This run uses the ASAP7 PDK with modified .lib files. The gates' delay, capacitance and power values were changed, so the results differ from those of the original ASAP7. The other PDK files (.lef, .gds, wire RC) are unchanged.

**src/rtl/flash_addr_ctrl.sv**
```systemverilog
// flash_addr_ctrl: walks a word address through an audio region of flash and
// issues one Avalon-MM read per address. The sample-clock domain requests each
// step with get_new_address.
//
// state      | meaning
// -----------+-------------------------------------------------------------
// IDLE       | paused or stopped, no read outstanding, address retained
// ISSUE      | read strobe asserted, waiting for waitrequest to drop
// WAIT_VALID | command accepted, waiting for readdatavalid
// HOLD       | data valid for the consumer, waiting for the next advance
//
// Ports
//   clk                      system clock, rising edge
//   reset                    synchronous active-high reset
//   start                    level, 1 = playback enabled
//   restart                  pulse, jump to the region start for the direction
//   count_up                 direction, 1 = increment, 0 = decrement
//   get_new_address          advance request, asynchronous to clk
//   flash_mem_waitrequest    Avalon-MM waitrequest
//   flash_mem_readdatavalid  Avalon-MM readdatavalid
//   flash_mem_read           Avalon-MM read strobe
//   flash_mem_address        current word address
//   flash_mem_byteenable     constant 4'hF
//   read_flash_en            flash readdata valid for the consumer
module flash_addr_ctrl #(
    parameter logic [22:0] START_ADDR = 23'h000000,
    parameter logic [22:0] END_ADDR   = 23'h07FFFF
) (
    input  logic        clk,
    input  logic        reset,
    input  logic        start,
    input  logic        restart,
    input  logic        count_up,
    input  logic        get_new_address,
    input  logic        flash_mem_waitrequest,
    input  logic        flash_mem_readdatavalid,
    output logic        flash_mem_read,
    output logic [22:0] flash_mem_address,
    output logic [3:0]  flash_mem_byteenable,
    output logic        read_flash_en
);

    typedef enum logic [1:0] {
        IDLE       = 2'd0,
        ISSUE      = 2'd1,
        WAIT_VALID = 2'd2,
        HOLD       = 2'd3
    } state_t;

    state_t      r_state;
    logic        r_gna_meta;
    logic        r_gna_sync;
    logic        r_gna_prev;
    logic        r_rst_pend;
    logic        r_read;
    logic        r_ren;
    logic [22:0] r_addr;

    logic        w_adv;
    logic        w_rst_any;
    logic [22:0] w_addr_rst;
    logic [22:0] w_addr_step;

    // Rising edge of the synchronized request: acts on the third clk edge
    // after get_new_address rises.
    assign w_adv      = r_gna_sync & ~r_gna_prev;
    assign w_rst_any  = restart | r_rst_pend;
    assign w_addr_rst = count_up ? START_ADDR : END_ADDR;
    assign w_addr_step = count_up
        ? ((r_addr == END_ADDR)   ? START_ADDR : r_addr + 23'd1)
        : ((r_addr == START_ADDR) ? END_ADDR   : r_addr - 23'd1);

    always_ff @(posedge clk) begin
        if (reset) begin
            r_gna_meta <= 1'b0;
            r_gna_sync <= 1'b0;
            r_gna_prev <= 1'b0;
        end else begin
            r_gna_meta <= get_new_address;
            r_gna_sync <= r_gna_meta;
            r_gna_prev <= r_gna_sync;
        end
    end

    // r_rst_pend records a restart seen mid-transaction. Once the transaction
    // completes into HOLD the address has already been reloaded, and the flag
    // then only means "go fetch the restarted address".
    always_ff @(posedge clk) begin
        if (reset) begin
            r_state    <= IDLE;
            r_addr     <= START_ADDR;
            r_read     <= 1'b0;
            r_ren      <= 1'b0;
            r_rst_pend <= 1'b0;
        end else begin
            case (r_state)
                IDLE: begin
                    r_ren <= 1'b0;
                    if (restart) begin
                        r_addr <= w_addr_rst;
                    end
                    if (start) begin
                        r_state <= ISSUE;
                        r_read  <= 1'b1;
                    end
                end
                ISSUE: begin
                    if (restart) begin
                        r_rst_pend <= 1'b1;
                    end
                    if (!flash_mem_waitrequest) begin
                        r_state <= WAIT_VALID;
                        r_read  <= 1'b0;
                    end
                end
                WAIT_VALID: begin
                    if (restart) begin
                        r_rst_pend <= 1'b1;
                    end
                    if (flash_mem_readdatavalid) begin
                        if (w_rst_any) begin
                            r_addr <= w_addr_rst;
                        end
                        if (start) begin
                            r_state    <= HOLD;
                            r_ren      <= 1'b1;
                            r_rst_pend <= w_rst_any;
                        end else begin
                            r_state    <= IDLE;
                            r_ren      <= 1'b0;
                            r_rst_pend <= 1'b0;
                        end
                    end
                end
                HOLD: begin
                    // restart beats a simultaneous advance, which is dropped
                    if (restart) begin
                        r_addr     <= w_addr_rst;
                        r_rst_pend <= 1'b0;
                        if (start) begin
                            r_state <= ISSUE;
                            r_read  <= 1'b1;
                        end else begin
                            r_state <= IDLE;
                            r_ren   <= 1'b0;
                        end
                    end else if (!start) begin
                        r_state    <= IDLE;
                        r_ren      <= 1'b0;
                        r_rst_pend <= 1'b0;
                    end else if (r_rst_pend) begin
                        r_state    <= ISSUE;
                        r_read     <= 1'b1;
                        r_rst_pend <= 1'b0;
                    end else if (w_adv) begin
                        r_addr  <= w_addr_step;
                        r_state <= ISSUE;
                        r_read  <= 1'b1;
                    end
                end
                default: begin
                    r_state <= IDLE;
                    r_read  <= 1'b0;
                    r_ren   <= 1'b0;
                end
            endcase
        end
    end

    assign flash_mem_read       = r_read;
    assign flash_mem_address    = r_addr;
    assign flash_mem_byteenable = 4'hF;
    assign read_flash_en        = r_ren;

endmodule

```
**config.mk**
```make
export PLATFORM = asap7
export DESIGN_NAME = flash_addr_ctrl
export DESIGN_NICKNAME = d
export VERILOG_FILES = /design/src/rtl/flash_addr_ctrl.sv
export SDC_FILE = /design/constraint.sdc
export NUM_CORES = 1
export LEC_CHECK = 0
export ABC_AREA = 1
export BC_NLDM_LIB_FILES = /design/modified/asap7sc7p5t_AO_RVT_FF_nldm_211120.lib /design/modified/asap7sc7p5t_INVBUF_RVT_FF_nldm_220122.lib /design/modified/asap7sc7p5t_OA_RVT_FF_nldm_211120.lib /design/modified/asap7sc7p5t_SIMPLE_RVT_FF_nldm_211120.lib /design/modified/asap7sc7p5t_SEQ_RVT_FF_nldm_220123.lib
export BUFFER_PORTS_ARGS = -buffer_cell BUFx2_ASAP7_75t_R
export CAP_MARGIN = 25
export CORE_MARGIN = 1.5
export CORE_UTILIZATION = 55
export CORNER = BC
export CTS_BUF_LIST = BUFx8_ASAP7_75t_R
export DETAILED_ROUTE_END_ITERATION = 8
export PLACE_DENSITY = 0.83
export SETUP_SLACK_MARGIN = 40.0
export SYNTH_ARGS = -nofsm -noshare
export SYNTH_HDL_FRONTEND = slang
export SYNTH_SLANG_ARGS = --single-unit
```
**constraint.sdc**
```tcl
# times in ps, capacitances in fF
create_clock -name clk -period 140 [get_ports clk]
set_input_delay 35 -clock clk [delete_from_list [all_inputs] [get_ports clk]]
set_output_delay 35 -clock clk [all_outputs]
set_load 0.5 [all_outputs]
```
**asap7_excerpts/config.mk**
```make
# Excerpt of asap7/config.mk
# The design's config.mk overrides what is set with ?=.
export DONT_USE_CELLS          = *x1p*_ASAP7* *xp*_ASAP7*
export DONT_USE_CELLS          += SDF* ICG*
export IO_PLACER_H             ?= M4
export IO_PLACER_V             ?= M5
export MIN_ROUTING_LAYER       ?= M2
export MIN_CLK_ROUTING_LAYER   ?= M4
export MAX_ROUTING_LAYER       ?= M7
```
**asap7_excerpts/tech.lef**
```lef
# Excerpt of asap7/lef/asap7_tech_1x_201209.lef
LAYER M2
  TYPE ROUTING ;
  DIRECTION HORIZONTAL ;
  WIDTH 0.018 ;
  PITCH 0.045 0.036 ;
END M2
LAYER M3
  TYPE ROUTING ;
  DIRECTION VERTICAL ;
  PITCH 0.036 ;
  WIDTH 0.018 ;
END M3
LAYER M4
  TYPE ROUTING ;
  DIRECTION HORIZONTAL ;
  PITCH 0.048 ;
  WIDTH 0.024 ;
END M4
LAYER M5
  TYPE ROUTING ;
  DIRECTION VERTICAL ;
  PITCH 0.048 ;
  WIDTH 0.024 ;
END M5
LAYER M6
  TYPE ROUTING ;
  DIRECTION HORIZONTAL ;
  PITCH 0.064 ;
  WIDTH 0.032 ;
END M6
LAYER M7
  TYPE ROUTING ;
  DIRECTION VERTICAL ;
  PITCH 0.064 ;
  WIDTH 0.032 ;
  TYPE ROUTING ;
  DIRECTION VERTICAL ;
END M7
# Excerpt of asap7/lef/asap7sc7p5t_28_R_1x_220121a.lef
SITE asap7sc7p5t
  CLASS CORE ;
  SIZE 0.054 BY 0.270 ;
END asap7sc7p5t
```
**asap7_excerpts/setRC.tcl**
```tcl
# Excerpt of asap7/setRC.tcl
# kohm/um and fF/um, for estimates until the routed wires are extracted.
set_layer_rc -layer M2 -resistance 4.62311E-02 -capacitance 1.84542E-01
set_layer_rc -layer M3 -resistance 3.63251E-02 -capacitance 1.53955E-01
set_layer_rc -layer M4 -resistance 2.03083E-02 -capacitance 1.89434E-01
set_layer_rc -layer M5 -resistance 1.93005E-02 -capacitance 1.71593E-01
set_layer_rc -layer M6 -resistance 1.18619E-02 -capacitance 1.76146E-01
set_layer_rc -layer M7 -resistance 1.25311E-02 -capacitance 1.47030E-01
set_wire_rc -signal -resistance 3.23151E-02 -capacitance 1.73323E-01
set_wire_rc -clock -resistance 5.13971E-02 -capacitance 1.44549E-01
```
**asap7_excerpts/modified/cells.lib**
```liberty
/* modified .lib: these are not the original PDK's values */
/* An excerpt, not the whole library; the values are the modified ones that the flow read. Cells:
   for some kinds of gate, the type with the most instances after synthesis of the first run. Some
   cells of the worst setup path after layout of the first run are included. Delay tables are given
   for some arcs of that path, cut to the rows and columns near its slews and loads. Of an arc's
   conditions, only those that set its delay on the path are kept. The other tables are samples, cut
   to their first index points. Units and nominal conditions, the same in each file, are given once.
   Other cells, attributes and tables are omitted. */
/* /design/modified/asap7sc7p5t_AO_RVT_FF_nldm_211120.lib (modified) */
library (asap7sc7p5t_AO_RVT_FF_nldm_211120) {
  delay_model : table_lookup;
  capacitive_load_unit (1,ff);
  leakage_power_unit : "1pW";
  time_unit : "1ps";
  voltage_unit : "1V";
  input_threshold_pct_fall : 50;
  input_threshold_pct_rise : 50;
  nom_voltage : 0.77;
  output_threshold_pct_fall : 50;
  output_threshold_pct_rise : 50;
  slew_lower_threshold_pct_fall : 10;
  slew_lower_threshold_pct_rise : 10;
  slew_upper_threshold_pct_fall : 90;
  slew_upper_threshold_pct_rise : 90;
  lu_table_template (delay_template_7x7_x1) {
    variable_1 : input_net_transition;
    variable_2 : total_output_net_capacitance;
  }
  power_lut_template (power_template_7x7_x1) {
    variable_1 : input_transition_time;
    variable_2 : total_output_net_capacitance;
  }
  cell (AOI21x1_ASAP7_75t_R) {
    area : 0.11664;
    leakage_power () {
      value : 57.3627;
    }
    pin (Y) {
      direction : output;
      function : "(!A1 * !B) + (!A2 * !B)";
      timing () {
        related_pin : "B";
        timing_sense : negative_unate;
        timing_type : combinational;
        when : "(A1 * !A2)";
        cell_rise (delay_template_7x7_x1) {
          index_1 ("5, 10, 20");
          index_2 ("0.36, 0.72, 1.44, 2.88");
          values ( \
            "4.27846, 4.92326, 6.15569, 8.59885", \
            "5.23252, 5.87898, 7.12569, 9.55429", \
            "6.57599, 7.4388, 9.00555, 11.6232" \
          );
        }
      }
      internal_power () {
        related_pin : "B";
        when : "(!A1 * !A2)";
        rise_power (power_template_7x7_x1) {
          index_1 ("5, 10, 20");
          index_2 ("0.36, 0.72");
          values ( \
            "0.34104, 0.346061", \
            "0.335301, 0.338086", \
            "0.339758, 0.340754" \
          );
        }
      }
    }
    pin (A1) {
      direction : input;
      capacitance : 0.94224;
    }
    pin (A2) {
      direction : input;
      capacitance : 0.828225;
    }
    pin (B) {
      direction : input;
      capacitance : 0.943631;
    }
  }
}
/* /design/modified/asap7sc7p5t_INVBUF_RVT_FF_nldm_220122.lib (modified) */
library (asap7sc7p5t_INVBUF_RVT_FF_nldm_211120) {
  lu_table_template (delay_template_7x7_x1) {
    variable_1 : input_net_transition;
    variable_2 : total_output_net_capacitance;
  }
  cell (BUFx2_ASAP7_75t_R) {
    area : 0.0729;
    leakage_power () {
      value : 46.9684;
    }
    pin (Y) {
      direction : output;
      function : "A";
    }
    pin (A) {
      direction : input;
      capacitance : 0.438552;
    }
  }
  cell (BUFx3_ASAP7_75t_R) {
    area : 0.08748;
    pin (Y) {
      direction : output;
      function : "A";
      timing () {
        related_pin : "A";
        timing_sense : positive_unate;
        timing_type : combinational;
        cell_fall (delay_template_7x7_x1) {
          index_1 ("10, 20");
          index_2 ("1.44, 2.88");
          values ( \
            "9.37666, 10.4725", \
            "11.474, 12.5673" \
          );
        }
      }
    }
    pin (A) {
      direction : input;
      capacitance : 0.52707;
    }
  }
  cell (INVx1_ASAP7_75t_R) {
    area : 0.04374;
    leakage_power () {
      value : 16.3081;
    }
    pin (Y) {
      direction : output;
      function : "!A";
    }
    pin (A) {
      direction : input;
      capacitance : 0.642693;
    }
  }
  cell (INVx2_ASAP7_75t_R) {
    area : 0.05832;
    pin (Y) {
      direction : output;
      function : "!A";
      timing () {
        related_pin : "A";
        timing_sense : negative_unate;
        timing_type : combinational;
        cell_fall (delay_template_7x7_x1) {
          index_1 ("10, 20, 40, 80");
          index_2 ("2.88, 5.76");
          values ( \
            "7.46925, 10.8219", \
            "9.55028, 13.7265", \
            "12.249, 17.8251", \
            "15.4707, 22.8818" \
          );
        }
      }
    }
    pin (A) {
      direction : input;
      capacitance : 1.24122;
    }
  }
}
/* /design/modified/asap7sc7p5t_OA_RVT_FF_nldm_211120.lib (modified) */
library (asap7sc7p5t_OA_RVT_FF_nldm_211120) {
  lu_table_template (delay_template_7x7_x1) {
    variable_1 : input_net_transition;
    variable_2 : total_output_net_capacitance;
  }
  cell (OAI21x1_ASAP7_75t_R) {
    area : 0.11664;
    leakage_power () {
      value : 80.5856;
    }
    pin (Y) {
      direction : output;
      function : "(!A1 * !A2) + (!B)";
      timing () {
        related_pin : "A1";
        timing_sense : negative_unate;
        timing_type : combinational;
        cell_rise (delay_template_7x7_x1) {
          index_1 ("5, 10");
          index_2 ("0.72, 1.44");
          values ( \
            "7.6241, 9.54004", \
            "9.12952, 11.0154" \
          );
        }
      }
    }
    pin (A1) {
      direction : input;
      capacitance : 1.35074;
    }
    pin (A2) {
      direction : input;
      capacitance : 1.17602;
    }
    pin (B) {
      direction : input;
      capacitance : 1.50299;
    }
  }
}
/* /design/modified/asap7sc7p5t_SIMPLE_RVT_FF_nldm_211120.lib (modified) */
library (asap7sc7p5t_SIMPLE_RVT_FF_nldm_250407) {
  lu_table_template (delay_template_7x7) {
    variable_1 : input_net_transition;
    variable_2 : total_output_net_capacitance;
  }
  power_lut_template (power_template_7x7) {
    variable_1 : input_transition_time;
    variable_2 : total_output_net_capacitance;
  }
  cell (AND2x2_ASAP7_75t_R) {
    area : 0.08748;
    cell_leakage_power : 37.4697;
    leakage_power () {
      value : 37.4697;
    }
    pin (Y) {
      direction : output;
      function : "(A * B)";
      timing () {
        related_pin : "A";
        timing_sense : positive_unate;
        timing_type : combinational;
        cell_rise (delay_template_7x7) {
          index_1 ("5, 10, 20");
          index_2 ("1.44, 2.88");
          values ( \
            "10.1153, 11.8473", \
            "10.7904, 12.5208", \
            "11.9954, 13.7349" \
          );
        }
      }
    }
    pin (A) {
      direction : input;
      capacitance : 0.576838;
    }
    pin (B) {
      direction : input;
      capacitance : 0.588551;
    }
  }
  cell (NAND2x1_ASAP7_75t_R) {
    area : 0.08748;
    cell_leakage_power : 31.3998;
    leakage_power () {
      value : 31.3998;
    }
    pin (Y) {
      direction : output;
      function : "(!A) + (!B)";
      timing () {
        related_pin : "B";
        timing_sense : negative_unate;
        timing_type : combinational;
        cell_rise (delay_template_7x7) {
          index_1 ("10, 20");
          index_2 ("1.44, 2.88");
          values ( \
            "7.83395, 10.9733", \
            "10.1436, 13.6392" \
          );
        }
      }
    }
    pin (A) {
      direction : input;
      capacitance : 0.809235;
    }
    pin (B) {
      direction : input;
      capacitance : 0.810412;
    }
  }
  cell (NOR2x1_ASAP7_75t_R) {
    area : 0.08748;
    cell_leakage_power : 22.9365;
    leakage_power () {
      value : 22.9365;
    }
    pin (Y) {
      direction : output;
      function : "(!A * !B)";
      internal_power () {
        related_pin : "B";
        rise_power (power_template_7x7) {
          index_1 ("5, 10, 20");
          index_2 ("0.72, 1.44");
          values ( \
            "0.576949, 0.590283", \
            "0.562125, 0.573182", \
            "0.559505, 0.565116" \
          );
        }
      }
    }
    pin (A) {
      direction : input;
      capacitance : 0.936918;
    }
    pin (B) {
      direction : input;
      capacitance : 0.949603;
    }
  }
  cell (NOR2x2_ASAP7_75t_R) {
    area : 0.1458;
    pin (Y) {
      direction : output;
      function : "(!A * !B)";
      timing () {
        related_pin : "A";
        timing_sense : negative_unate;
        timing_type : combinational;
        cell_rise (delay_template_7x7) {
          index_1 ("5, 10, 20");
          index_2 ("2.88, 5.76");
          values ( \
            "6.30569, 9.01649", \
            "7.2193, 9.94658", \
            "8.61847, 11.6452" \
          );
        }
      }
    }
    pin (A) {
      direction : input;
      capacitance : 1.81315;
    }
    pin (B) {
      direction : input;
      capacitance : 1.91486;
    }
  }
  cell (OR2x2_ASAP7_75t_R) {
    area : 0.08748;
    cell_leakage_power : 89.7112;
    leakage_power () {
      value : 89.7112;
    }
    pin (Y) {
      direction : output;
      function : "(A) + (B)";
      timing () {
        related_pin : "A";
        timing_sense : positive_unate;
        timing_type : combinational;
        cell_rise (delay_template_7x7) {
          index_1 ("5, 10, 20");
          index_2 ("1.44, 2.88");
          values ( \
            "8.14171, 9.48423", \
            "9.03131, 10.3704", \
            "10.708, 12.047" \
          );
        }
      }
    }
    pin (A) {
      direction : input;
      capacitance : 0.476519;
    }
    pin (B) {
      direction : input;
      capacitance : 0.474795;
    }
  }
  cell (TIEHIx1_ASAP7_75t_R) {
    area : 0.04374;
    cell_leakage_power : 0.683228;
    leakage_power () {
      value : 0.683228;
    }
    pin (H) {
      direction : output;
      function : "1";
    }
  }
  cell (XOR2x2_ASAP7_75t_R) {
    area : 0.16038;
    cell_leakage_power : 72.5512;
    leakage_power () {
      value : 72.5512;
    }
    pin (Y) {
      direction : output;
      function : "(A * !B) + (!A * B)";
      timing () {
        related_pin : "A";
        timing_sense : non_unate;
        timing_type : combinational;
        cell_rise (delay_template_7x7) {
          index_1 ("5, 10, 20");
          index_2 ("1.44, 2.88, 5.76");
          values ( \
            "22.0626, 24.5318, 28.7351", \
            "23.4641, 25.9372, 30.1397", \
            "25.9014, 28.3766, 32.5817" \
          );
        }
      }
    }
    pin (A) {
      direction : input;
      capacitance : 1.12528;
    }
    pin (B) {
      direction : input;
      capacitance : 1.22237;
    }
  }
}
/* /design/modified/asap7sc7p5t_SEQ_RVT_FF_nldm_220123.lib (modified) */
library (asap7sc7p5t_SEQ_RVT_FF_nldm_220123) {
  lu_table_template (delay_template_7x7) {
    variable_1 : input_net_transition;
    variable_2 : total_output_net_capacitance;
  }
  power_lut_template (passive_power_template_7x1) {
    variable_1 : input_transition_time;
  }
  cell (DFFHQNx1_ASAP7_75t_R) {
    area : 0.2916;
    leakage_power () {
      value : 111.517;
    }
    pin (QN) {
      direction : output;
      function : "IQN";
      timing () {
        related_pin : "CLK";
        timing_sense : non_unate;
        timing_type : rising_edge;
        cell_rise (delay_template_7x7) {
          index_1 ("5, 10, 20");
          index_2 ("1.44, 2.88");
          values ( \
            "35.2319, 40.4063", \
            "36.6883, 41.8686", \
            "39.1638, 44.3372" \
          );
        }
      }
    }
    pin (CLK) {
      direction : input;
      capacitance : 0.469809;
      internal_power () {
        when : "(!D * !QN)";
        fall_power (passive_power_template_7x1) {
          index_1 ("5, 10");
          values ( \
            "0.481759, 0.47787" \
          );
        }
      }
    }
    pin (D) {
      direction : input;
      capacitance : 0.559215;
    }
    ff (IQN,IQNN) {
      clocked_on : "CLK";
      next_state : "!D";
    }
  }
}
```
Results with the modified .lib:
**Word level (Yosys, flattened, before mapping)**

Cells that the tools add are included.

- Bits of input ports: 8
- Logic and storage cells: 74
- Register bits: 31

- Eq/ne operators: 15
- Bitwise logic cells: 3
- Mux-type cells: 37
- Reductions and logical operators: 9
- Add/sub/neg operators: 2

Operators by type and width:

| kind | number |
|---|---|
| $mux 23 | 10 |
| $pmux 23 s3 | 1 |
| $add 23x1->23 const B | 1 |
| $eq 23x19->1 const B | 1 |
| $logic_not 23->1 | 1 |
| $sub 23x1->23 const B | 1 |
| $mux 19 | 1 |
| $mux 2 | 8 |
| $mux 1 | 13 |
| $ne 2x2->1 const B | 6 |
| $ne 3x3->1 const B | 3 |
| $pmux 1 s3 | 3 |
| $reduce_bool 3->1 | 3 |
| $pmux 2 s4 | 1 |
| $reduce_and 4->1 | 2 |
| $reduce_and 7->1 | 1 |
| $ne 5x5->1 const B | 1 |
| $eq 2x2->1 const B | 2 |
| $ne 4x4->1 const B | 1 |
| $reduce_and 3->1 | 1 |
| $eq 2x1->1 const B | 1 |
| $logic_not 2->1 | 1 |
| $and 1x1->1 | 1 |
| $not 1->1 | 1 |
| $or 1x1->1 | 1 |

**Longest topological paths before layout**

Gate-level depths: netlist of the first run.

- Depth after elaboration: 8
- Gate-level depth with buffers: 12
- Mapped depth without buffers: 10

**Least setup slack after synthesis of the first run**

OpenSTA, ideal clock, no wires.

- Kind: register -> register
- Start: reg r_state[1]
- End: reg r_addr[0] (netlist: flash_mem_address[0])
- Data arrival time: 141.0 ps
- Stages on the path, launching flop included: 11
- Setup slack: -15.3 ps
- Setup time: 14.2 ps
- Cell sequence: DFFHQNx1 INVx2 AND3x1 NOR2x1 NAND2x1 NOR2x2 INVx4 AO21x2 INVx5 BUFx12f AOI21x1

- Longest elaborated chain between the ends: 3
- Elaborated cells on any way between the ends: 12
- Classes of those cells: eq/ne (8); mux (1); reduce/logical (3)

RTL lines:

| item | RTL line | text |
|---|---|---|
| from (decl) | 50 | `state_t r_state;` |
| from (signal assigned) | 90 | `r_state <= IDLE;` |
| from (signal assigned) | 103 | `r_state <= ISSUE;` |
| from (signal assigned) | 112 | `r_state <= WAIT_VALID;` |
| $eq 2x2->1 or $logic_not 2->1 (tied branches) | 96 | `case (r_state)` |
| $ne 3x3->1 (no line) (tied with other cells) | -- |  |
| $reduce_and 7->1 (no line) | -- |  |
| to (signal assigned) | 100 | `r_addr <= w_addr_rst;` |
| to (signal assigned) | 122 | `r_addr <= w_addr_rst;` |
| to (signal assigned) | 138 | `r_addr <= w_addr_rst;` |
| to (decl) | 57 | `logic [22:0] r_addr;` |

Several ways; a longest one is shown, not always the timed one.
A chain may end at the register's enable or synchronous reset.

**Worst setup path in the final report of the first run**

- Start: reg r_state[1]
- End: reg r_addr[17] (netlist: flash_mem_address[17])

Same word-level chain as after synthesis.

**The excerpt's cells in the synthesized netlist of the first run**

Instances and area:

| cell type | number | total area (um2) |
|---|---|---|
| NOR2x1 | 64 | 5.599 |
| AOI21x1 | 56 | 6.532 |
| NAND2x1 | 56 | 4.899 |
| INVx1 | 50 | 2.187 |
| BUFx2 | 34 | 2.479 |
| DFFHQNx1 | 31 | 9.040 |
| OAI21x1 | 14 | 1.633 |
| OR2x2 | 14 | 1.225 |
| AND2x2 | 12 | 1.050 |
| XOR2x2 | 2 | 0.321 |
| INVx2 | 2 | 0.117 |
| NOR2x2 | 1 | 0.146 |
| TIEHIx1 | 1 | 0.044 |
| other types (17) | 98 | 11.125 |
| total | 435 | 46.394 |

**Slew, load and delay along the final worst setup path of the first run**

Loads are pin plus wire capacitance. Wire resistance can move a delay away from a plain table lookup.

- Kind: register -> register
- Launch clock arrival: 24.1 ps

Arcs:

| cell type | timing arc | edges | wire delay to the input (ps) | input slew (ps) | load capacitance (fF) | cell delay (ps) |
|---|---|---|---|---|---|---|
| DFFHQNx1 | CLK->QN | rise->rise | 0.0 | 8.6 | 2.06 | 38.4 |
| INVx2 | A->Y | rise->fall | 0.1 | 20.2 | 4.74 | 12.1 |
| NAND2x1 | B->Y | fall->rise | 0.4 | 16.6 | 1.94 | 10.4 |
| NOR2x1 | B->Y | rise->fall | 0.3 | 13.4 | 2.29 | 8.5 |
| INVx2 | A->Y | fall->rise | 0.3 | 11.7 | 2.07 | 7.3 |
| NAND2x2 | B->Y | rise->fall | 0.3 | 9.2 | 2.70 | 6.0 |
| NOR2x2 | A->Y | fall->rise | 0.4 | 7.9 | 4.17 | 7.8 |
| INVx4 | A->Y | rise->fall | 0.6 | 12.4 | 2.26 | 5.3 |
| AO21x2 | B->Y | fall->fall | 0.4 | 6.1 | 8.10 | 17.8 |
| BUFx3 | A->Y | fall->fall | 0.5 | 16.8 | 0.96 | 10.4 |
| AOI21x1 | B->Y | fall->rise | 0.0 | 3.6 | 1.26 | 5.5 |
| NOR2x1 | B->Y | rise->fall | 0.1 | 8.5 | 0.76 | 4.9 |

- Data arrival time: 162.0 ps
- Required time: 158.7 ps
- Setup slack: -3.4 ps

Results with the modified .lib:
==> reports/results.md, run 1 <==
| Metric | This run | Unit |
| --- | --- | --- |
| Seq. cell area | 9.08 | um2 |
| Number of max-slew violations in the final report | 0 | - |
| Synthesized cell area | 46.4 | um2 |
| Detailed Route Iter0 Violations | 73 | - |
| Period minus WS final | 143 | ps |
| Global route total overflow | 0 | - |
| Length of the first detailed-routing pass in iterations | 2 | - |
| Maximum fanout count along the critical path | 6 | - |
| Setup violation total in the final timing report | 13 | - |
| Number of vias in the routed layout | 4270 | - |
| HPWL after detailed placement | 776 | um |
| Library cell contributing the largest single delay on the critical path | DFFHQNx1_ASAP7_75t_R | - |
| Startpoint-to-endpoint class of the critical path | reg2reg | - |
| M3 layer usage reported by global route | 21.9 | % |
| Worst stage delay on the critical path | 38 | ps |
| CTS tree | done | - |
| Ports | 37 | - |
| Actual slew at the worst max-slew pin | 77.0 | ps |
| Synth warnings | 1 | - |
| M3 routed wirelength | 662 | um |
| Sequential area share after synthesis | 19.5 | % |
| Family with the most delay on the worst path | flip-flops | - |
| DRC errors left | 0 | - |
| P per Cell Area | 45800 | nW/um2 |
| Data arrival time of the critical path | 162 | ps |
| Total Die Area | 148 | um2 |
| Setup slack after layout | -3.37 | ps |
| Cell row count | 33 | - |
| Core Box Area | 81.3 | um2 |
| M4 demand-to-capacity share in global routing | 2.05 | % |
| M4 wirelength from detailed routing | 132 | um |
| Number of maximum-capacitance constraint violations | 0 | - |
| Routed length on M2 | 412 | um |
| Horiz. Die Dim | 12.2 | um |
| Number of global-route vias before repair | 3957 | - |
| Crit. End Element | register | - |
| Tot GR Track Use | 9.48 | % |
| Seq cells post-synth | 31 | - |
| Critical path cell sequence | INVx2 -> NAND2x1 -> NOR2x1 -> INVx2 -> NAND2x2 -> NOR2x2 -> INVx4 -> AO21x2 -> BUFx3 -> AOI21x1 -> NOR2x1 | - |
| TritonCTS Buffers | 5 | - |
| Cts hold-fix bufs | 0 | - |
| Violations in the final reports | negative setup slack | - |
| Placed inst area | 52.6 | um2 |
| Share of final-layout standard cells stronger than drive strength 1 | 43.9 | % |
| Number of nets at the end of the flow | 576 | - |
| Clock latency of the later-clocked register in the worst-skew pair | 24 | ps |
| Max clock buf depth | 2 | - |
| Grt M2 use | 19.3 | % |
| Outcome | complete, but fails checks | - |
| Max frequency | 6980 | MHz |
| Area growth from synthesis to layout | 34.9 | % |
| Worst slack on hold paths | 16.3 | ps |
| Worst EP required | 159 | ps |
| Setup Slack @ Placement | -6.37 | ps |
| Number of vias per cell after detailed routing | 6.72 | - |
| Number of buffers and inverters on the critical path | 4 | - |
| Overall die height | 12.2 | um |
| Effective utilization at floorplan | 57.1 | % |
| Antenna cell count | 0 | - |
| Total area of multi-input combinational cells | 32.3 | um2 |
| RSZ-0062 raised after global routing | true | - |
| Portion of the clock cycle consumed by the worst path in the final layout | 102 | % |
| Type of the tightest min-delay check | in2reg | - |
| Level count of the clock H-tree | 2 | - |
| CTS Root Buffer Type | BUFx8_ASAP7_75t_R | - |
| Final wirelength | 1240 | um |
| Most used routing layer | M3 | - |
| Number of instances in the synthesized netlist | 435 | - |
| Leakage power | 26.0 | nW |
| Routability congestion estimate | 0.600 | - |
| Crit path launch type | register | - |
| Final standard cell area without fillers | 62.6 | um2 |
| Detail Route Antenna Nets | 0 | - |
| Clock skew after layout | 1.76 | ps |
| Wire length of the first global-routing pass | 1850 | um |
| Synth cell types | 30 | - |
| Wire length per cell after detailed routing | 1.94 | um |
| Synthesized area per cell | 0.107 | um2 |
| Sink Count | 31 | - |
| Worst slew margin | 75.9 | % |
| Maximum number of pins on one net before global-route repair | 31 | - |
| Final design utilization | 76.9 | % |
| Count of fill cells added during filler insertion | 358 | - |
| PortBufs | 32 | - |
| Number of endpoints with negative hold slack in the final report | 0 | - |
| Clock transition at path regs | 9 | ps |
| Max rail drop VDD | 0.0130 | V |
cells in the mapped netlist:
cell                   n  area, um2
BUFx6f_ASAP7_75t_R     2      0.292
AO21x2_ASAP7_75t_R     1      0.102
INVx1_ASAP7_75t_R     50       2.19
OR4x1_ASAP7_75t_R      8      0.816
NAND2x2_ASAP7_75t_R    2      0.292
BUFx12f_ASAP7_75t_R    1      0.262
NOR2x1_ASAP7_75t_R    64       5.60
NOR2x2_ASAP7_75t_R     1      0.146
INVx4_ASAP7_75t_R      1     0.0875
XOR2x2_ASAP7_75t_R     2      0.321
AOI22x1_ASAP7_75t_R    5      0.729
OAI21x1_ASAP7_75t_R   14       1.63
OR3x1_ASAP7_75t_R      4      0.350
DFFHQNx1_ASAP7_75t_R  31       9.04
OA21x2_ASAP7_75t_R     6      0.612
TIEHIx1_ASAP7_75t_R    1     0.0437
AO31x2_ASAP7_75t_R     4      0.933
AOI211x1_ASAP7_75t_R   5      0.875
INVx5_ASAP7_75t_R      1      0.102
AND4x1_ASAP7_75t_R     1      0.102
OR2x2_ASAP7_75t_R     14       1.22
INVx2_ASAP7_75t_R      2      0.117
NAND2x1_ASAP7_75t_R   56       4.90
NAND3x1_ASAP7_75t_R    2      0.321
BUFx2_ASAP7_75t_R     34       2.48
NOR3x1_ASAP7_75t_R     6      0.962
AND2x2_ASAP7_75t_R    12       1.05
AND3x1_ASAP7_75t_R    11      0.962
AOI21x1_ASAP7_75t_R   56       6.53
AO21x1_ASAP7_75t_R    38       3.32
routing by layer:
layer	vias to the layer above	part of all wire [%]
M7	-	0
M1	1658	-
M6	0	0
M2	2302	33
M4	25	11
M5	0	2.1
M3	285	54
area by class of cell:
class                      instances  share of cell area [%]
timing repair inverter             1                   0.163
clock inverter                     2                   0.210
tie                                4                   0.280
clock buffer                       6                    1.68
sequential                        31                    14.5
multi-input combinational        312                    51.6
timing repair buffer             159                    23.6
inverter                          54                    4.87
tap                               66                    3.08
timing repair:
action / 4_1_cts / 5_1_grt
gates resized for setup: 56 / 25
setup buffers: 56 / 19
endpoints found under the setup margin: 52 / 52
pin swaps: 18 / 11
cloned: 1 / 0
state kept, by name, summed over array words and instances (netlist names):
| register | count |
|---|---|
| flash_mem_address | 23 |
| flash_mem_read | 1 |
| r_gna_meta | 1 |
| r_gna_prev | 1 |
| r_gna_sync | 1 |
| r_rst_pend | 1 |
| r_state | 2 |
| read_flash_en | 1 |
power by group:
part,internal [mW],switching (mW)
Combinational,0.944,1.24
Clock,0.127,0.127
Sequential,0.367,0.0645
Total,1.44,1.43
worst reg2reg max path, stage by stage, from the launching register on:
cell,delay [ps]
DFFHQNx1_ASAP7_75t_R,38
INVx2_ASAP7_75t_R,12
NAND2x1_ASAP7_75t_R,11
NOR2x1_ASAP7_75t_R,9
INVx2_ASAP7_75t_R,8
NAND2x2_ASAP7_75t_R,6
NOR2x2_ASAP7_75t_R,8
INVx4_ASAP7_75t_R,6
AO21x2_ASAP7_75t_R,18
BUFx3_ASAP7_75t_R,11
AOI21x1_ASAP7_75t_R,6
NOR2x1_ASAP7_75t_R,5
placed cells by master (no fill, tap or decap), types with 11 or more instances in the layout:
| master | n |
|---|---|
| BUFx6f_ASAP7_75t_R | 17 |
| AO21x1_ASAP7_75t_R | 38 |
| INVx1_ASAP7_75t_R | 24 |
| DFFHQNx1_ASAP7_75t_R | 28 |
| BUFx3_ASAP7_75t_R | 134 |
| INVx2_ASAP7_75t_R | 20 |
| NOR2x1_ASAP7_75t_R | 64 |
| OR2x2_ASAP7_75t_R | 14 |
| AOI21x1_ASAP7_75t_R | 56 |
| OAI21x1_ASAP7_75t_R | 14 |
| AND2x2_ASAP7_75t_R | 12 |
| NAND2x1_ASAP7_75t_R | 50 |
| AND3x1_ASAP7_75t_R | 11 |
kinds of logic after synthesis:
group	after synthesis	share of synthesized area, %
other	1	0.0943
buffers and inverters	91	11.9
AO/OA/AOI/OAI	129	31.8
flip-flops	31	19.5
XOR/XNOR	2	0.691
AND/OR/NAND/NOR	181	36.0
path summary, 6_finish.rpt:
path / startpoint / end / slack (ps) / cells after the start
worst min register to register: r_gna_meta / r_gna_sync / 29 / 1
worst min-delay path: get_new_address / r_gna_meta / 16 / 2
worst max-delay path: r_state[1] / flash_mem_address[17] / -3 / 11
worst max register to register: r_state[1] / flash_mem_address[17] / -3 / 11
stage by stage:
step                cells  power [mW]  setup TNS [ps]
CTS                   616        2.69               0
finish                635        2.87           -13.8
global route          635        2.97            -108
floorplan             438        1.78            -177
global placement      551        2.10           -15.5
detailed placement    551        2.13           -84.9
Power figures use the tool's default switching activity.
==> inputs of run 2 (changes only) <==
--- a/config.mk
+++ b/config.mk
@@ -10,12 +10,13 @@
 export BUFFER_PORTS_ARGS = -buffer_cell BUFx2_ASAP7_75t_R
 export CAP_MARGIN = 25
 export CORE_MARGIN = 1.5
-export CORE_UTILIZATION = 55
+export CORE_UTILIZATION = 60
 export CORNER = BC
 export CTS_BUF_LIST = BUFx8_ASAP7_75t_R
 export DETAILED_ROUTE_END_ITERATION = 8
-export PLACE_DENSITY = 0.83
+export PLACE_DENSITY = 0.86
 export SETUP_SLACK_MARGIN = 40.0
+export SKIP_CTS_REPAIR_TIMING = 1
 export SYNTH_ARGS = -nofsm -noshare
 export SYNTH_HDL_FRONTEND = slang
 export SYNTH_SLANG_ARGS = --single-unit
==> constraint.sdc (replaced) <==
# times in ps, capacitances in fF
create_clock -name clk -period 170 [get_ports clk]
set_input_delay 42.5 -clock clk [delete_from_list [all_inputs] [get_ports clk]]
set_output_delay 42.5 -clock clk [all_outputs]
set_load 0.5 [all_outputs]
Results with the modified .lib:
==> run 2 against run 1 <==
Net effect: the flow now finishes without violations; non-clock buffer count decreased by 41; critical endpoint is now flash_mem_address[18]; total power decreased by 23%; utilization increased by 0.84 points; largest power group unchanged; clock-buffer cell count unchanged; maximum frequency decreased by 1.0%; critical path depth decreased by 1.
==> reports/results.md, run 2 (same netlist as run 1, synthesis figures left out) <==
| Metric | This run | Unit | Delta |
| --- | --- | --- | --- |
| Outcome | finished clean | - | was complete, but fails checks |
| Period minus WS final | 145 | ps | was 143 ps |
| Share of final-layout standard cells stronger than drive strength 1 | 41.1 | % | was 43.9% |
| PortBufs | 32 | - | unchanged |
| Number of endpoints with negative hold slack in the final report | 0 | - | unchanged |
| Seq. cell area | 9.21 | um2 | was 9.08 um2 |
| Level count of the clock H-tree | 2 | - | unchanged |
| Startpoint-to-endpoint class of the critical path | reg2reg | - | unchanged |
| Clock skew after layout | 1.26 | ps | was 1.76 ps |
| Antenna cell count | 0 | - | unchanged |
| Wire length per cell after detailed routing | 1.92 | um | was 1.94 um |
| Number of maximum-capacitance constraint violations | 0 | - | unchanged |
| Portion of the clock cycle consumed by the worst path in the final layout | 85.2 | % | was 102% |
| Max frequency | 6900 | MHz | was 6980 MHz |
| Count of fill cells added during filler insertion | 364 | - | was 358 |
| Leakage power | 23.9 | nW | was 26.0 nW |
| Core Box Area | 75.6 | um2 | was 81.3 um2 |
| Worst EP required | 184 | ps | was 159 ps |
| Number of vias in the routed layout | 4041 | - | was 4270 |
| Crit path launch type | register | - | unchanged |
| Type of the tightest min-delay check | in2reg | - | unchanged |
| Length of the first detailed-routing pass in iterations | 4 | - | was 2 |
| Number of max-slew violations in the final report | 0 | - | unchanged |
| Total area of multi-input combinational cells | 32.5 | um2 | was 32.3 um2 |
| Final standard cell area without fillers | 58.8 | um2 | was 62.6 um2 |
| Clock latency of the later-clocked register in the worst-skew pair | 24 | ps | about the same |
| DRC errors left | 0 | - | unchanged |
| Setup Slack @ Placement | 16.7 | ps | was -6.37 ps |
| Total Die Area | 139 | um2 | was 148 um2 |
| Maximum number of pins on one net before global-route repair | 31 | - | unchanged |
| Detailed Route Iter0 Violations | 42 | - | was 73 |
| Setup slack after layout | 25.2 | ps | was -3.37 ps |
| Sum of negative setup slack | 0 | ps | was -13.8 ps |
| Leading cell types in the layout, fill and taps excluded | BUFx3_ASAP7_75t_R, NOR2x1_ASAP7_75t_R, AOI21x1_ASAP7_75t_R, NAND2x1_ASAP7_75t_R, AO21x1_ASAP7_75t_R | - | unchanged |
| Maximum fanout count along the critical path | 18 | - | was 6 |
| Worst slew margin | 80.8 | % | was 75.9% |
| Sink Count | 31 | - | unchanged |
| Ports | 37 | - | unchanged |
| CTS tree | done | - | unchanged |
| Number of nets at the end of the flow | 535 | - | was 576 |
| P per Cell Area | 37500 | nW/um2 | was 45800 nW/um2 |
| Effective utilization at floorplan | 61.4 | % | was 57.1% |
| CTS Root Buffer Type | BUFx8_ASAP7_75t_R | - | unchanged |
| Routed length on M2 | 383 | um | was 412 um |
| Overall die height | 11.8 | um | was 12.2 um |
| M3 routed wirelength | 592 | um | was 662 um |
| Tot GR Track Use | 8.40 | % | was 9.48% |
| M4 wirelength from detailed routing | 136 | um | was 132 um |
| RSZ-0062 raised after global routing | true | - | unchanged |
| Commonest non-fill, non-tap cell in the layout | BUFx3_ASAP7_75t_R | - | unchanged |
| Clock transition at path regs | 8 | ps | was 9 ps |
| Data arrival time of the critical path | 159 | ps | was 162 ps |
| Max clock buf depth | 2 | - | unchanged |
| TritonCTS Buffers | 5 | - | unchanged |
| Number of global-route vias before repair | 3333 | - | was 3957 |
| Area growth from synthesis to layout | 26.7 | % | was 34.9% |
| Cell row count | 32 | - | was 33 |
| Setup violation total in the final timing report | 0 | - | was 13 |
| Horiz. Die Dim | 11.8 | um | was 12.2 um |
| Actual slew at the worst max-slew pin | 61.4 | ps | was 77.0 ps |
| Max rail drop VDD | 0.0109 | V | was 0.0130 V |
| Flip-flop count of the largest register, all copies and words added | 23 | - | unchanged |
| Number of vias per cell after detailed routing | 6.83 | - | was 6.72 |
| HPWL after detailed placement | 741 | um | was 776 um |
| Placed inst area | 49.6 | um2 | was 52.6 um2 |
| Wire length of the first global-routing pass | 1530 | um | was 1850 um |
| Final Total Pwr | 2.21 | mW | was 2.87 mW |
| Crit. End Element | register | - | unchanged |
| Global route total overflow | 0 | - | unchanged |
| Routability congestion estimate | 0.597 | - | was 0.600 |
| Final wirelength | 1140 | um | was 1240 um |
| Detail Route Antenna Nets | 0 | - | unchanged |
[run 2: path summary, 6_finish.rpt]
check / startpoint / to / slack [ps] / cells past startpoint
min: get_new_address / r_gna_meta / 24 / 2
max reg2reg: r_state[1] / flash_mem_address[18] / 25 / 10
min reg2reg: r_gna_meta / r_gna_sync / 29 / 1
max: r_state[1] / flash_mem_address[18] / 25 / 10
[run 2: layout make-up]
type / count / area share, %
tie cells: 4 / 0.298
inverters: 54 / 4.94
multi-input cells: 312 / 55.3
repair buffers: 118 / 18.5
flip-flops and latches: 31 / 15.7
repair inverters: 1 / 0.174
well taps: 64 / 3.17
clock inverters: 2 / 0.223
clock buffers: 6 / 1.79
[run 2: per-layer routing]
| metal | global-route usage (%) | part of all wire, % | up-vias |
|---|---|---|---|
| M7 | 0 | 0 | - |
| M5 | 2.06 | 2.3 | 0 |
| M2 | 18.8 | 34 | 2156 |
| M1 | - | - | 1576 |
| M4 | 2.14 | 12 | 32 |
| M6 | 0 | 0 | 0 |
| M3 | 17.6 | 52 | 277 |
[run 2: critical path: stages (launching register included)]
cell,delay (ps)
DFFHQNx1_ASAP7_75t_R,39
INVx2_ASAP7_75t_R,13
NAND2x1_ASAP7_75t_R,11
NOR2x1_ASAP7_75t_R,8
INVx2_ASAP7_75t_R,7
NAND2x2_ASAP7_75t_R,6
NOR2x2_ASAP7_75t_R,8
INVx4_ASAP7_75t_R,5
BUFx4f_ASAP7_75t_R,12
AO21x1_ASAP7_75t_R,13
AOI21x1_ASAP7_75t_R,5
[run 2: power by group]
part           internal (mW)  total, mW  switching [mW]  leakage (nW)
registers              0.308      0.389          0.0814          4.07
logic                  0.671       1.61           0.939          19.3
clock network          0.105      0.207           0.102         0.534
[run 2: metrics by stage]
step                      std cells  utilization, %  hold slack [ps]
after floorplan                 438               -             28.0
after global placement          518            65.6             28.6
after detailed placement        518            65.6             28.8
after CTS                       526            67.2             24.2
after global routing            592            77.8             24.0
final                           592            77.8             24.5
==> inputs of run 3 (changes only) <==
--- a/config.mk
+++ b/config.mk
@@ -9,11 +9,12 @@
 export BC_NLDM_LIB_FILES = /design/modified/asap7sc7p5t_AO_RVT_FF_nldm_211120.lib /design/modified/asap7sc7p5t_INVBUF_RVT_FF_nldm_220122.lib /design/modified/asap7sc7p5t_OA_RVT_FF_nldm_211120.lib /design/modified/asap7sc7p5t_SIMPLE_RVT_FF_nldm_211120.lib /design/modified/asap7sc7p5t_SEQ_RVT_FF_nldm_220123.lib
 export BUFFER_PORTS_ARGS = -buffer_cell BUFx2_ASAP7_75t_R
 export CAP_MARGIN = 25
-export CORE_MARGIN = 1.5
+export CORE_MARGIN = 2
 export CORE_UTILIZATION = 60
 export CORNER = BC
 export CTS_BUF_LIST = BUFx8_ASAP7_75t_R
 export DETAILED_ROUTE_END_ITERATION = 8
+export MAX_ROUTING_LAYER = M5
 export PLACE_DENSITY = 0.86
 export SETUP_SLACK_MARGIN = 40.0
 export SKIP_CTS_REPAIR_TIMING = 1
Results with the modified .lib:
==> run 3 against run 2 <==
Net effect: utilization grew 1.7 points; die area grew 18%; total power shrank 1.4%; largest cell class unchanged.
==> reports/results.md, run 3 (same netlist as run 1, synthesis figures left out) <==
| Metric | This run | Unit | Delta |
| --- | --- | --- | --- |
| Actual slew at the worst max-slew pin | 60.9 | ps | was 61.4 ps |
| Number of maximum-capacitance constraint violations | 0 | - | unchanged |
| Horiz. Die Dim | 12.8 | um | was 11.8 um |
| Sum of negative setup slack | 0 | ps | unchanged |
| Final design utilization | 79.5 | % | was 77.8% |
| Worst slack on hold paths | 24.5 | ps | about the same |
| Total Die Area | 164 | um2 | was 139 um2 |
| Setup slack after layout | 25.2 | ps | about the same |
| Setup violation total in the final timing report | 0 | - | unchanged |
| Number of cells on the worst hold path | 2 | - | unchanged |
| Area growth from synthesis to layout | 24.7 | % | was 26.7% |
| Crit. End Element | register | - | unchanged |
| Max Used Layer | M5 | - | unchanged |
| Final wirelength | 1130 | um | was 1140 um |
| Data arrival time of the critical path | 163 | ps | was 159 ps |
| M4 wirelength from detailed routing | 125 | um | was 136 um |
| Max frequency | 6910 | MHz | was 6900 MHz |
| Detailed Route Iter0 Violations | 77 | - | was 42 |
| RSZ-0062 raised after global routing | true | - | unchanged |
| Global route total overflow | 0 | - | unchanged |
| Routability congestion estimate | 0.676 | - | was 0.597 |
| Final standard cell area without fillers | 57.9 | um2 | was 58.8 um2 |
| Maximum number of pins on one net before global-route repair | 31 | - | unchanged |
| Startpoint-to-endpoint class of the critical path | reg2reg | - | unchanged |
| DRC errors left | 0 | - | unchanged |
| Number of endpoints with negative hold slack in the final report | 0 | - | unchanged |
| Sink Count | 31 | - | unchanged |
| Outcome | finished clean | - | unchanged |
| PortBufs | 32 | - | unchanged |
| Clock skew after layout | 1.80 | ps | was 1.26 ps |
| Flip-flop count of the largest register, all copies and words added | 23 | - | unchanged |
| Type of the tightest min-delay check | in2reg | - | unchanged |
| Number of vias per cell after detailed routing | 6.78 | - | was 6.83 |
| Number of placed instances, taps included | 514 | - | was 518 |
| Length of the first detailed-routing pass in iterations | 4 | - | unchanged |
| Detail Route Antenna Nets | 0 | - | unchanged |
| Effective utilization at floorplan | 63.8 | % | was 61.4% |
| Cell row count | 31 | - | was 32 |
| Share of final-layout standard cells stronger than drive strength 1 | 40.1 | % | was 41.1% |
| Max clock buf depth | 2 | - | unchanged |
| P per Cell Area | 37600 | nW/um2 | was 37500 nW/um2 |
| Wire length of the first global-routing pass | 1560 | um | was 1530 um |
| Worst slew margin | 81.0 | % | was 80.8% |
| Clock transition at path regs | 9 | ps | was 8 ps |
| Overall die height | 12.8 | um | was 11.8 um |
| CTS tree | done | - | unchanged |
| Commonest non-fill, non-tap cell in the layout | BUFx3_ASAP7_75t_R | - | unchanged |
| Final Total Pwr | 2.17 | mW | was 2.21 mW |
| Number of global-route vias before repair | 3377 | - | was 3333 |
| HPWL after detailed placement | 742 | um | was 741 um |
| Number of max-slew violations in the final report | 0 | - | unchanged |
| Maximum fanout count along the critical path | 6 | - | was 18 |
| Library cell contributing the largest single delay on the critical path | DFFHQNx1_ASAP7_75t_R | - | unchanged |
| Antenna cell count | 0 | - | unchanged |
| Period minus WS final | 145 | ps | about the same |
| Ports | 37 | - | unchanged |
| Count of fill cells added during filler insertion | 363 | - | was 364 |
| Number of vias in the routed layout | 3973 | - | was 4041 |
| TritonCTS Buffers | 5 | - | unchanged |
| CTS Root Buffer Type | BUFx8_ASAP7_75t_R | - | unchanged |
| Routed length on M2 | 399 | um | was 383 um |
| Leading cell types in the layout, fill and taps excluded | BUFx3_ASAP7_75t_R, NOR2x1_ASAP7_75t_R, AOI21x1_ASAP7_75t_R, NAND2x1_ASAP7_75t_R, AO21x1_ASAP7_75t_R | - | unchanged |
| Worst EP required | 189 | ps | was 184 ps |
| Tot GR Track Use | 9.25 | % | was 8.40% |
| Number of cell instances on the worst register-to-register path | 11 | - | was 10 |
| Final cell count without fillers | 586 | - | was 592 |
| Setup Slack @ Placement | 12.1 | ps | was 16.7 ps |
| Worst stage delay on the critical path | 39 | ps | about the same |
| Wire length per cell after detailed routing | 1.93 | um | was 1.92 um |
| Clock latency of the later-clocked register in the worst-skew pair | 24 | ps | about the same |
| Level count of the clock H-tree | 2 | - | unchanged |
| Number of nets at the end of the flow | 531 | - | was 535 |
| M3 routed wirelength | 576 | um | was 592 um |
| Crit path launch type | register | - | unchanged |
| Placed inst area | 49.4 | um2 | was 49.6 um2 |
| Core Box Area | 72.8 | um2 | was 75.6 um2 |
| Max rail drop VDD | 0.00969 | V | was 0.0109 V |
| Leakage power | 23.7 | nW | was 23.9 nW |
| Critical path cell sequence | INVx2 -> NAND2x1 -> NOR2x1 -> INVx2 -> NAND2x2 -> NOR2x2 -> INVx4 -> AO21x2 -> BUFx3 -> AOI21x1 -> NOR2x1 | - | was INVx2 -> NAND2x1 -> NOR2x1 -> INVx2 -> NAND2x2 -> NOR2x2 -> INVx4 -> BUFx4f -> AO21x1 -> AOI21x1 |
| Portion of the clock cycle consumed by the worst path in the final layout | 85.2 | % | about the same |
run 3: cell types whose count changed in the layout (fill, tap and decap cells not counted), sizes merged:
| cell | previous run | this run |
|---|---|---|
| INV | 57 | 58 |
| BUF | 124 | 119 |
run 3: layout make-up:
class / instances / area [um2] / area share [%]
sequential: 31 / 9.29 / 16.1
tap: 62 / 1.81 / 3.13
inverter: 54 / 2.90 / 5.02
clock inverter: 3 / 0.190 / 0.328
tie: 4 / 0.175 / 0.302
clock buffer: 5 / 0.875 / 1.51
timing repair buffer: 114 / 10.5 / 18.1
timing repair inverter: 1 / 0.102 / 0.176
multi-input combinational: 312 / 32.0 / 55.3
run 3: critical path, delay by kind of cell (launching register included):
| kind | cells | cell delay (ps) |
|---|---|---|
| buf+inv | 4 | 35 |
| compound gates | 2 | 23 |
| simple gates | 5 | 40 |
| flops | 1 | 39 |
run 3: path summary, 6_finish.rpt:
| check | start | end | slack [ps] |
|---|---|---|---|
| max | r_state[1] | flash_mem_address[17] | 25 |
| min reg2reg | r_gna_meta | r_gna_sync | 31 |
| max reg2reg | r_state[1] | flash_mem_address[17] | 25 |
| min | get_new_address | r_gna_meta | 25 |
run 3: metal layers:
metal	track usage, %	vias to the layer above
M1	-	1568
M6	-	0
M2	15.7	2125
M7	-	-
M5	1.86	0
M3	14.5	246
M4	2.34	34
run 3: where the power goes:
| group | switching (mW) | leakage (nW) | internal (mW) |
|---|---|---|---|
| Clock | 0.105 | 0.468 | 0.0898 |
| Combinational | 0.919 | 19.0 | 0.663 |
| Sequential | 0.0858 | 4.22 | 0.312 |
